`src/rtl/fetch_unit.sv`:
```
// Instruction-fetch stage: owns the architectural PC and fetches one word at a time over req/gnt/rvalid.
// It presents one instruction to decode, applies taken-branch redirects and absorbs one stalled response in a skid slot.
module fetch_unit #(
    parameter int                    DATA_WIDTH = 32,
    parameter int                    ADDR_WIDTH = 32,
    parameter logic [ADDR_WIDTH-1:0] RESET_PC   = '0,
    parameter logic [DATA_WIDTH-1:0] NOP_INSTR  = 32'h0000_0013
) (
    input  logic                  clk,
    input  logic                  rst_n,
    input  logic                  stall,
    input  logic                  PCsrc,
    input  logic [ADDR_WIDTH-1:0] ImmOp,
    output logic                  imem_req,
    output logic [ADDR_WIDTH-1:0] imem_addr,
    input  logic                  imem_gnt,
    input  logic                  imem_rvalid,
    input  logic [DATA_WIDTH-1:0] imem_rdata,
    output logic [DATA_WIDTH-1:0] instr,
    output logic [ADDR_WIDTH-1:0] pc,
    output logic                  instr_valid
);

    typedef enum logic [1:0] {IDLE, REQ, WAIT} state_t;

    state_t                state;
    logic [ADDR_WIDTH-1:0] fetch_pc;
    logic [ADDR_WIDTH-1:0] acc_addr;
    logic [ADDR_WIDTH-1:0] skid_pc;
    logic [DATA_WIDTH-1:0] skid_instr;
    logic                  skid_valid;
    logic                  discard;

    logic                  consume;
    logic                  redirect;
    logic                  grant;
    logic                  resp_in;
    logic                  resp;
    logic                  out_load;
    logic                  skid_load;
    logic                  skid_drain;
    logic [ADDR_WIDTH-1:0] target;

    assign imem_req   = (state == REQ) && !skid_valid;
    assign imem_addr  = fetch_pc;
    assign grant      = imem_req && imem_gnt;

    assign consume    = instr_valid && !stall;
    assign redirect   = consume && PCsrc;
    assign target     = (pc + ImmOp) & ~ADDR_WIDTH'(3);

    assign resp_in    = (state == WAIT) && imem_rvalid;
    assign resp       = resp_in && !discard && !redirect;

    // A fresh response may only bypass to the output when nothing older sits in the skid.
    assign skid_drain = consume && skid_valid;
    assign out_load   = resp && (!instr_valid || (consume && !skid_valid));
    assign skid_load  = resp && !out_load;

    // NOTE: every register here uses non-blocking assignments so all decisions see pre-edge values.
    always_ff @(posedge clk or negedge rst_n) begin
        if (!rst_n) begin
            state       <= IDLE;
            fetch_pc    <= RESET_PC;
            acc_addr    <= RESET_PC;
            skid_valid  <= 1'b0;
            skid_instr  <= NOP_INSTR;
            skid_pc     <= RESET_PC;
            discard     <= 1'b0;
            instr       <= NOP_INSTR;
            pc          <= RESET_PC;
            instr_valid <= 1'b0;
        end else begin
            case (state)
                IDLE: state <= REQ;
                REQ: begin
                    if (grant) begin
                        state    <= WAIT;
                        acc_addr <= fetch_pc;
                    end
                end
                WAIT: begin
                    if (imem_rvalid) state <= REQ;
                end
                default: state <= IDLE;
            endcase

            if (resp_in && discard) discard <= 1'b0;

            if (redirect) begin
                fetch_pc    <= target;
                skid_valid  <= 1'b0;
                instr_valid <= 1'b0;
                instr       <= NOP_INSTR;
                // The in-flight wrong-path response must be dropped when it returns.
                if (grant || ((state == WAIT) && !imem_rvalid)) discard <= 1'b1;
            end else begin
                if (resp) fetch_pc <= acc_addr + ADDR_WIDTH'(4);

                if (out_load) begin
                    instr       <= imem_rdata;
                    pc          <= acc_addr;
                    instr_valid <= 1'b1;
                end else if (skid_drain) begin
                    instr <= skid_instr;
                    pc    <= skid_pc;
                end else if (consume) begin
                    instr_valid <= 1'b0;
                    instr       <= NOP_INSTR;
                end

                if (skid_load) begin
                    skid_valid <= 1'b1;
                    skid_instr <= imem_rdata;
                    skid_pc    <= acc_addr;
                end else if (skid_drain) begin
                    skid_valid <= 1'b0;
                end
            end
        end
    end

endmodule
```
`config.mk`:
```
export PLATFORM = asap7
export DESIGN_NAME = fetch_unit
export DESIGN_NICKNAME = d
export VERILOG_FILES = /design/src/rtl/fetch_unit.sv
export SDC_FILE = /design/constraint.sdc
export NUM_CORES = 1
export LEC_CHECK = 0
export BUFFER_PORTS_ARGS = -buffer_cell BUFx2_ASAP7_75t_R
export CORE_MARGIN = 1
export CORE_UTILIZATION = 45
export CORNER = BC
export CTS_CLUSTER_SIZE = 20
export DETAILED_ROUTE_END_ITERATION = 12
export PLACE_DENSITY_LB_ADDON = 0.1
export SYNTH_ARGS = -nofsm -noshare
export SYNTH_HDL_FRONTEND = slang
export SYNTH_SLANG_ARGS = --single-unit
```
`constraint.sdc`:
```
# times in ps, capacitances in fF
create_clock -name clk -period 510 [get_ports clk]
set_clock_uncertainty 20 [all_clocks]
set_input_delay 25.5 -clock clk [delete_from_list [all_inputs] [get_ports clk]]
set_output_delay 25.5 -clock clk [all_outputs]
set_load 5 [all_outputs]
```
==> results.md, run 1 <==
* Syn avg cell area at approximately 0.15 µm²
* Core ar. at 368.5 µm²
* Via density at slightly above 7
* Chip Height at 21.30 µm
* DRT Wirelength at 4129 µm
* Ant diodes at 0
* Worst-path fanout max at 8
* FP Rows at 71
* Total CTS buffers at 17
* F_max at ~2500 MHz
* Critical-path top delay cell: DFFASRHQNx1
* Power per Cell Area at roughly 17,000 nW/µm²
* Congestion Overflow GR at 0
* Largest area contributor in the netlist: DFFASRHQNx1
* Leak pwr at 114.9 nW
* Final worst slack at around 120 ps
* Post-CTS Setup Inserts at 0
* Synthesized cell area at 167.6 µm²
* Clk pin slew, worst setup/hold paths at 14 ps
* Slew @ Worst Pin at 288.9 ps
* Clock Path Buffers at 2
* Async S/R FF share, synth at 100.0%
* Clock power share at 14.0%
* # port buffers at 167
* Filler instances at 1,999
* Maxcap violations at 0
* Outcome: complete, no violations
* Synth Instances at about 1,200
* Synth Flop Type: DFFASRHQNx1
* Req. time, crit path at approximately 540 ps
* Die area at 453.6 µm²
* Avg WL per Cell at 2.229 µm
* Worst skew pair latency at roughly 65 ps
* Setup violations, final at 0
* H-tree depth at 4
* # resized after CTS at 0
* Synth Warn # at 1
* Final period utilization at approximately 77%
* Worst slack at placement at 125.2 ps
* Relative slew slack at roughly 10%
* Final GP Congestion at between 0.5 and 0.6
* Crit path arrival time at 422 ps
* Multi-input logic area at 81.34 µm²
* IO Count at 168
* FF/Latch Area at 74.68 µm²
* Area growth syn-to-layout at 25.31%
* Comb pwr share at 55.2%
* CTS Hold Bufs at 215
* Register area share after synthesis at 44.55%
* Layout cell share with drive strength beyond 1 at between 40 and 50%
* DIE WIDTH at ~21 µm
* Library cells used by synthesis at 34
* Antenna Nets Post-Route at 0
* Root Buffer: BUFx4
* Setup_tns at 0 ps
* Vias at 13,129
* Largest net degree at the start of global routing at 74
* GRT Total Usage at 10.99%
* Crit path largest cell delay at 58 ps
* Sw Share at 39.98%
* Initial Utilization at 45.48%
* Flops & latches, synth at 197
* Tmin final at about 390 ps
* Crit Path Class: flop to flop
* Sw Pwr at 1.398 mW
* Clock Sinks at 197
* DRT iter0 DRCs at 311
* HP Class: input pin to flop
* DR pass1 iterations at 4
* Final Slew Violations at 0
* DP HPWL at 2748 µm
* VDD IR max at 3.820 mV
* Flop pwr share at 30.8%
* RSZ-0062 raised after global routing: no
* Setup crit end kind: flop
* Fin. Hold Viols at 0
* Top post-synthesis cells by area: DFFASRHQNx1 45%, XNOR2x2 5.4%, AND2x2 5.0%, INVx1 4.1%, NAND2x1 3.9%
* Yosys top cell area share at 44.55%
* DRC errors left at 0
* Nets at 1,768
* First-pass GRT wire length at 6412 µm
* CTS tree: built
* Startpoint Class: flop
* CP Cell Sequence: OR5x1, OR4x2, OR3x2, OR3x1, OR3x2, OR3x1, OR2x2, XOR2x2, OA211x2, AO21x2
* Vias in the first global route at between 10,000 and 15,000
* Internal Power at 2.099 mW
==> stage by stage <==
step	hold slack (ps)	instance area (µm²)	util (%)	total power, mW	instances
2_1_floorplan	-20.29	176.2	-	2.571	1350
3_3_place_gp	18.41	188.9	51.26	2.902	1605
3_5_place_dp	18.60	188.9	51.26	2.912	1605
4_1_cts	0.1247	210.0	56.97	3.504	1851
5_1_grt	1.349	210.0	56.99	3.615	1852
6_report	4.155	210.0	56.99	3.497	1852
==> sequential cells by signal, indices dropped and copies added, names as in the netlist, 2 cells and up <==
name        count
pc             32
acc_addr       32
state           2
imem_addr      32
instr          32
skid_instr     32
skid_pc        32
==> worst max-delay path, delay by kind of cell, from the launching register on <==
family	cells	cell delay, ps
AO/OA/AOI/OAI	2	30
XOR/XNOR	1	24
flip-flops	1	58
AND/OR/NAND/NOR	7	241
==> synth_stat cells (2+ instances only) <==
| cell type | n |
|---|---|
| NOR2x1 | 16 |
| OA22x2 | 29 |
| AOI21x1 | 47 |
| AO21x1 | 70 |
| AOI211x1 | 4 |
| OAI21x1 | 39 |
| NAND2x1 | 74 |
| XNOR2x2 | 56 |
| BUFx2 | 63 |
| XOR2x2 | 18 |
| AO22x1 | 5 |
| AO221x1 | 37 |
| AOI221x1 | 3 |
| AO222x2 | 3 |
| OR5x1 | 3 |
| OR3x2 | 2 |
| OA21x2 | 62 |
| INVx1 | 157 |
| AND2x2 | 96 |
| AND4x1 | 5 |
| OR3x1 | 16 |
| AOI22x1 | 3 |
| OR2x2 | 25 |
| MAJx2 | 25 |
| DFFASRHQNx1 | 197 |
| OA211x2 | 35 |
| AO32x1 | 15 |
| OR4x1 | 3 |
| AND3x1 | 41 |
==> metal layers <==
layer,share of wire (%),routed length (µm),vias up,GRT usage [%]
M1,-,-,4802,-
M3,51,2090,703,22.90
M2,39,1620,7507,26.10
M6,0,0,0,0
M5,2.6,106,2,2.469
M7,0,0,-,0
M4,7.6,312,115,2.209
==> cells by family (layout without fill, tap and decap cells) <==
logic type      after synthesis  count (layout)  synth area share, %
buf+inv                     221             581                6.924
fa+ha+maj                    25              25                1.957
xor+xnor                     74              74                7.081
simple gates                282             282                14.87
compound gates              354             354                24.58
other cells                   1             197              0.02610
flops                       197             197                44.55
==> cell type report <==
| cell class | count | area share [%] |
|---|---|---|
| multi-input combinational | 735 | 38.73 |
| sequential | 197 | 35.55 |
| clock buffer | 23 | 2.242 |
| timing repair buffer | 393 | 13.81 |
| tie | 197 | 4.102 |
| clock inverter | 8 | 0.3263 |
| tap | 142 | 1.971 |
| inverter | 157 | 3.269 |
==> layout by cell type (no fill, tap or decap), types with 41 or more instances in the layout <==
master,netlist,routed
AND2x2,96,96
INVx1,157,157
OA21x2,62,62
DFFASRHQNx1,197,197
AOI21x1,47,47
AND3x1,41,41
BUFx2,63,382
XNOR2x2,56,56
TIEHIx1,1,197
AO21x1,70,70
NAND2x1,74,73
==> worst paths after layout <==
check | startpoint | endpoint | slack [ps] | cells after the start
setup / recovery | acc_addr[4] | imem_addr[31] | 118 | 10
hold / removal | imem_rdata[5] | skid_instr[5] | 4 | 6
setup reg to reg | acc_addr[4] | imem_addr[31] | 118 | 10
hold reg to reg | skid_pc[5] | skid_pc[5] | 19 | 1
max in group asynchronous | rst_n | instr[0] | 349 | 4
min in group asynchronous | rst_n | skid_pc[12] | 8 | 4
==> power groups by stage <==
| stage | combinational [mW] | clock [mW] | sequential (mW) |
|---|---|---|---|
| floorplan | 1.53 | 0 | 1.04 |
| detailed placement | 1.82 | 0 | 1.09 |
| global route | 2.01 | 0.514 | 1.09 |
| finish | 1.93 | 0.490 | 1.08 |
| global placement | 1.82 | 0 | 1.09 |
| CTS | 1.93 | 0.495 | 1.08 |
(Power assumes the default switching activity.)
==> run 2: changes to the inputs <==
clock period = 360 ps   (was 510 ps; I/O delays follow)
==> run 2 against run 1 <==
Sequential cell count unchanged. Total power rose by 45%. Clock-buffer cell count rose by 5. Die area stayed put. Final cell count grew 3.5%. Critical path depth grew 2. Utilization increased by 1.4 points. Combinational power grew 48%. Maximum frequency increased by 15%. Worst setup slack got worse by 98 ps. Non-clock buffer count rose by 63. Critical endpoint is now imem_addr[30]. Largest cell class unchanged.
==> results.md, run 2 (same netlist as run 1, synthesis figures left out) <==
* Root Buffer: BUFx4 (unchanged)
* CP Cell Sequence: XNOR2x2, AND2x2, AO32x1, OA211x2, OA211x2, OA211x2, AOI21x1, OA21x2, OR5x1, BUFx2, AOI22x1, BUFx2 (was OR5x1, OR4x2, OR3x2, OR3x1, OR3x2, OR3x1, OR2x2, XOR2x2, OA211x2, AO21x2)
* Power per Cell Area at 23,550 nW/µm² (was 16,650 nW/µm²)
* Total CTS buffers at 17 (unchanged)
* Layout cell share with drive strength beyond 1 at 47.52% (was 45.56%)
* Setup violations, final at 0 (unchanged)
* Crit Path Class: flop to flop (unchanged)
* Tmin final at 340.6 ps (was 392.4 ps)
* Crit path largest cell delay at 50 ps (was 58 ps)
* Slew @ Worst Pin at 203.1 ps (was 288.9 ps)
* Clk pin slew, worst setup/hold paths at 14 ps (about the same)
* Req. time, crit path at 392 ps (was 540 ps)
* FP Rows at 71 (unchanged)
* Initial Utilization at 45.48% (unchanged)
* HP Class: input pin to flop (unchanged)
* DIE WIDTH at 21.30 µm (unchanged)
* Final period utilization at 94.60% (was 76.95%)
* Crit path arrival time at 372 ps (was 422 ps)
* Worst hold margin at 2.899 ps (was 4.155 ps)
* Vias at 13,517 (was 13,129)
* # port buffers at 167 (unchanged)
* Congestion Overflow GR at 0 (unchanged)
* Clock Path Buffers at 2 (unchanged)
* Nets at 1,831 (was 1,768)
* Final Slew Violations at 0 (unchanged)
* H-tree depth at 4 (unchanged)
* F_max at 2936 MHz (was 2548 MHz)
* Worst-path fanout max at 4 (was 8)
* Fin. Hold Viols at 0 (unchanged)
* Startpoint Class: flop (unchanged)
* DP HPWL at 2873 µm (was 2748 µm)
* Worst skew pair latency at 66 ps (was 65 ps)
* Maxcap violations at 0 (unchanged)
* Leak pwr at 119.5 nW (was 114.9 nW)
* Cell mode on critical path: OA211x2
* Final GP Congestion at 0.5722 (was 0.5946)
* Setup crit end kind: flop (unchanged)
* DRT iter0 DRCs at 294 (was 311)
* Relative slew slack at 36.53% (was 9.717%)
* Antenna Nets Post-Route at 0 (unchanged)
* DR pass1 iterations at 4 (unchanged)
* Outcome: complete, no violations (unchanged)
* Commonest cells after routing, fill and taps aside: 427 x BUFx2, 197 x DFFASRHQNx1, 197 x TIEHIx1 (was 382 x BUFx2, 197 x DFFASRHQNx1, 197 x TIEHIx1)
* Commonest non-fill, non-tap cell in the layout: BUFx2 (unchanged)
* CTS tree: built (unchanged)
* Avg WL per Cell at 2.203 µm (was 2.229 µm)
* DRT Wirelength at 4220 µm (was 4129 µm)
* Area growth syn-to-layout at 28.44% (was 25.31%)
* Core ar. at 368.5 µm² (unchanged)
* VDD IR max at 5.491 mV (was 3.820 mV)
* IO Count at 168 (unchanged)
* Ant diodes at 0 (unchanged)
* Vias in the first global route at 12,292 (was 12,041)
* Clock Sinks at 197 (unchanged)
* Top Family by Delay on Critical Path: compound AO/OA/AOI/OAI gates (was simple AND/OR/NAND/NOR gates)
* Chip Height at 21.30 µm (unchanged)
* Util after Layout at 58.42% (was 56.99%)
* Critical-path top delay cell: DFFASRHQNx1 (unchanged)
* CP bufs+invs at 2 (was 0)
* GRT Total Usage at 11.21% (was 10.99%)
* RSZ-0062 raised after global routing: no (unchanged)
* Post-CTS Setup Inserts at 0 (unchanged)
* Largest net degree at the start of global routing at 56 (was 74)
* Via density at 7.055 (was 7.089)
* DRC errors left at 0 (unchanged)
* Die area at 453.6 µm² (unchanged)
* First-pass GRT wire length at 6507 µm (was 6412 µm)
[run 2: cell type report]
cell class | instances | area (µm²)
tap | 142 | 4.141
inverter | 157 | 6.867
tie | 197 | 8.617
multi-input combinational | 735 | 81.34
clock inverter | 4 | 0.3499
clock buffer | 28 | 5.220
fill | 2003 | 153.2
sequential | 197 | 74.68
timing repair buffer | 456 | 34.07
[run 2: final timing paths]
check	start	to	slack, ps	cells past startpoint
worst max-delay path	pc[3]	imem_addr[30]	19	12
worst min register to register	skid_pc[4]	skid_pc[4]	19	1
min in group asynchronous	rst_n	skid_pc[18]	6	6
worst max register to register	pc[3]	imem_addr[30]	19	12
max in group asynchronous	rst_n	skid_instr[0]	215	5
worst min-delay path	ImmOp[17]	imem_addr[17]	3	6
[run 2: per-stage QoR]
step / setup TNS [ps] / area, µm² / worst slack (ps) / total power [mW] / instances
2_1_floorplan: -4.368 / 176.2 / -4.368 / 3.643 / 1350
3_3_place_gp: 0 / 190.9 / 30.57 / 4.143 / 1626
3_5_place_dp: 0 / 190.9 / 29.78 / 4.156 / 1626
4_1_cts: 0 / 215.3 / 21.75 / 5.076 / 1916
5_1_grt: 0 / 215.3 / 10.34 / 5.233 / 1916
6_report: 0 / 215.3 / 19.43 / 5.070 / 1916
[run 2: routing by layer]
metal / routed length (µm) / track usage [%] / share of wire [%] / vias up
M7: 0 / 0 / 0 / -
M3: 2121 / 23.24 / 50 / 819
M2: 1621 / 26.41 / 38 / 7645
M1: - / - / - / 4929
M5: 116 / 2.673 / 2.7 / 2
M6: 0 / 0 / 0 / 0
M4: 361 / 2.413 / 8.6 / 122
[run 2: power breakdown]
group / internal [mW] / switching [mW] / total, mW
registers: 1.22 / 0.280 / 1.50
logic: 1.45 / 1.41 / 2.86
clock network: 0.404 / 0.307 / 0.710
total: 3.07 / 2.00 / 5.07
[run 2: what timing repair did]
| item | CTS | global route |
|---|---|---|
| gates resized for setup | 0 | 0 |
| endpoints found under the setup margin | 0 | 0 |
| endpoints found under the hold margin | 246 | 0 |
| hold buffers | 258 | 0 |
[run 2: tightest hold or removal path, delay by kind of cell]
family,cells,cell delay [ps]
AO/OA/AOI/OAI,2,23
XOR/XNOR,2,35
buffers and inverters,2,23
==> run 3: changes to the inputs <==
GPL_TIMING_DRIVEN = 0   (was unset)
==> run 3 against run 2 <==
Clock-buffer cell count shrank 7. Sequential cell count is the same. First-iteration DRC count grew 12%. Critical path type unchanged. Largest power group unchanged. Via count grew 1.3%. Utilization grew 0.71 points. Cell area grew 1.2%.
==> results.md, run 3 (same netlist as run 1, synthesis figures left out) <==
* Vias in the first global route at 12,703 (was 12,292)
* Total CTS buffers at 17 (unchanged)
* Total power at 5.022 mW (was 5.070 mW)
* Crit Path Class: flop to flop (unchanged)
* Placed Instances at 1,661 (was 1,626)
* FF/Latch Area at 74.68 µm² (unchanged)
* Maxcap violations at 0 (unchanged)
* GRT Total Usage at 11.65% (was 11.21%)
* Ant diodes at 0 (unchanged)
* Avg WL per Cell at 2.227 µm (was 2.203 µm)
* Internal Power at 2.995 mW (was 3.069 mW)
* DIE WIDTH at 21.30 µm (unchanged)
* Largest net degree at the start of global routing at 72 (was 56)
* Core ar. at 368.5 µm² (unchanged)
* Clock Path Buffers at 2 (unchanged)
* Filler instances at 2,037 (was 2,003)
* RSZ-0062 raised after global routing: no (unchanged)
* Req. time, crit path at 390 ps (was 392 ps)
* Instance area at placement at 193.4 µm² (was 190.9 µm²)
* Nets at 1,877 (was 1,831)
* F_max at 2817 MHz (was 2936 MHz)
* Worst R2R Start: acc_addr[3] (was pc[3])
* Worst reg2reg path depth at 11 (was 12)
* DR pass1 iterations at 4 (unchanged)
* Comb pwr share at 58.0% (was 56.5%)
* Setup crit end kind: flop (unchanged)
* Root Buffer: BUFx4 (unchanged)
* Tmin final at 355.0 ps (was 340.6 ps)
* VDD IR max at 5.586 mV (was 5.491 mV)
* # port buffers at 166 (was 167)
* Outcome: complete, no violations (unchanged)
* Initial Utilization at 45.48% (unchanged)
* Final GP Congestion at 0.5717 (was 0.5722)
* Worst hold margin at 2.973 ps (was 2.899 ps)
* H-tree depth at 4 (unchanged)
* Commonest non-fill, non-tap cell in the layout: BUFx2 (unchanged)
* Setup_tns at 0 ps (unchanged)
* Congestion Overflow GR at 0 (unchanged)
* Reg-to-Reg End: imem_addr[31] (was imem_addr[30])
* Crit path arrival time at 385 ps (was 372 ps)
* Chip Height at 21.30 µm (unchanged)
* Via density at 6.979 (was 7.055)
* Die area at 453.6 µm² (unchanged)
* Slew @ Worst Pin at 157.9 ps (was 203.1 ps)
* Setup violations, final at 0 (unchanged)
* Crit path to: imem_addr[31] (was imem_addr[30])
* Power per Cell Area at 23,050 nW/µm² (was 23,550 nW/µm²)
* Clock Sinks at 197 (unchanged)
* Final period utilization at 98.62% (was 94.60%)
* Final Instance Area at 217.9 µm² (was 215.3 µm²)
* First-pass GRT wire length at 6711 µm (was 6507 µm)
* Util after Layout at 59.13% (was 58.42%)
* HP Class: input pin to flop (unchanged)
* DRC errors left at 0 (unchanged)
* Leak pwr at 121.6 nW (was 119.5 nW)
* Worst-path fanout max at 6 (was 4)
* Startpoint Class: flop (unchanged)
* Layout cell share with drive strength beyond 1 at 48.76% (was 47.52%)
* CP startpoint: acc_addr[3] (was pc[3])
* Relative slew slack at 50.64% (was 36.53%)
* Flop pwr share at 29.5% (about the same)
* Commonest cells after routing, fill and taps aside: 489 x BUFx2, 197 x DFFASRHQNx1, 197 x TIEHIx1 (was 427 x BUFx2, 197 x DFFASRHQNx1, 197 x TIEHIx1)
* Post-Layout Cell Count at 1,961 (was 1,916)
* Worst skew pair latency at 66 ps (about the same)
* Fin. Hold Viols at 0 (unchanged)
* IO Count at 168 (unchanged)
* Multi-input logic area at 81.28 µm² (was 81.34 µm²)
* Clk pin slew, worst setup/hold paths at 16 ps (was 14 ps)
* Worst slack at placement at -27.40 ps (was 29.78 ps)
* Sw Share at 40.36% (was 39.45%)
* Vias at 13,686 (was 13,517)
* DP HPWL at 3126 µm (was 2873 µm)
* DRT Wirelength at 4367 µm (was 4220 µm)
* Clock power share at 12.5% (was 14.0%)
* FF-to-FF setup slack at 5 ps (was 19 ps)
* Sw Pwr at 2.027 mW (was 2.000 mW)
* Antenna Nets Post-Route at 0 (unchanged)
* Final worst slack at 4.962 ps (was 19.43 ps)
* FP Rows at 71 (unchanged)
* DRT iter0 DRCs at 328 (was 294)
* Area growth syn-to-layout at 30.01% (was 28.44%)
* CTS tree: built (unchanged)
* Final Slew Violations at 0 (unchanged)
run 3: cell count changes in the layout (fill, tap and decap cells not counted):
cell / previous run / this run
BUFx2: 427 / 489
BUFx6f: 6 / 1
INVx4: 2 / 4
BUFx8: 4 / 0
BUFx16f: 0 / 3
INVx5: 1 / 4
BUFx12: 4 / 1
NAND2x2: 1 / 0
INVx3: 1 / 2
NAND2x1: 73 / 74
BUFx3: 25 / 11
run 3: what timing repair did:
item,CTS,global route
gates resized for setup,0,0
hold buffers,258,1
endpoints found under the setup margin,3,3
hold endpoints to repair,197,1
setup buffers,7,4
pin swaps,3,7
run 3: worst min path at each step:
stage               slack [ps]            end          start  depth (start not counted)
finish                       3  imem_addr[21]      ImmOp[21]                          6
global route               0.5  imem_addr[20]      ImmOp[20]                          5
CTS                        0.4  imem_addr[20]      ImmOp[20]                          5
detailed placement          12         pc[18]          rst_n                          1
global placement            14  skid_instr[1]  imem_rdata[1]                          2
floorplan                  -28       instr[0]          rst_n                          0
run 3: power by group through the flow:
stage / registers, mW / logic (mW) / clock network (mW)
after global placement: 1.52 / 2.64 / 0
after global routing: 1.50 / 3.03 / 0.659
after detailed placement: 1.51 / 2.66 / 0
after floorplan: 1.47 / 2.17 / 0
final: 1.48 / 2.91 / 0.629
after CTS: 1.48 / 2.90 / 0.637
run 3: per-layer routing:
layer | GRT usage, % | wire length [µm]
M2 | 26.71 | 1626
M6 | 0 | 0
M5 | 2.256 | 94
M7 | 0 | 0
M3 | 25.03 | 2257
M4 | 2.678 | 388
run 3: cell type report:
class                   instances  area share (%)
plain buffers                  64           2.174
clock buffers                  21           1.753
clock inverters                10          0.4148
inverters                     157           3.151
multi-input cells             735           37.30
flip-flops and latches        197           34.27
well taps                     142           1.900
tie cells                     197           3.954
repair buffers                438           15.08
run 3: critical path: stages (launching register included):
cell and delay [ps]:
DFFASRHQNx1 43, BUFx6f 17, OR5x1 33, OR4x2 36
OR3x2 29, OR3x1 28, OR3x2 31, OR3x1 26
OR2x2 19, XOR2x2 23, OA211x2 18, AO21x2 12
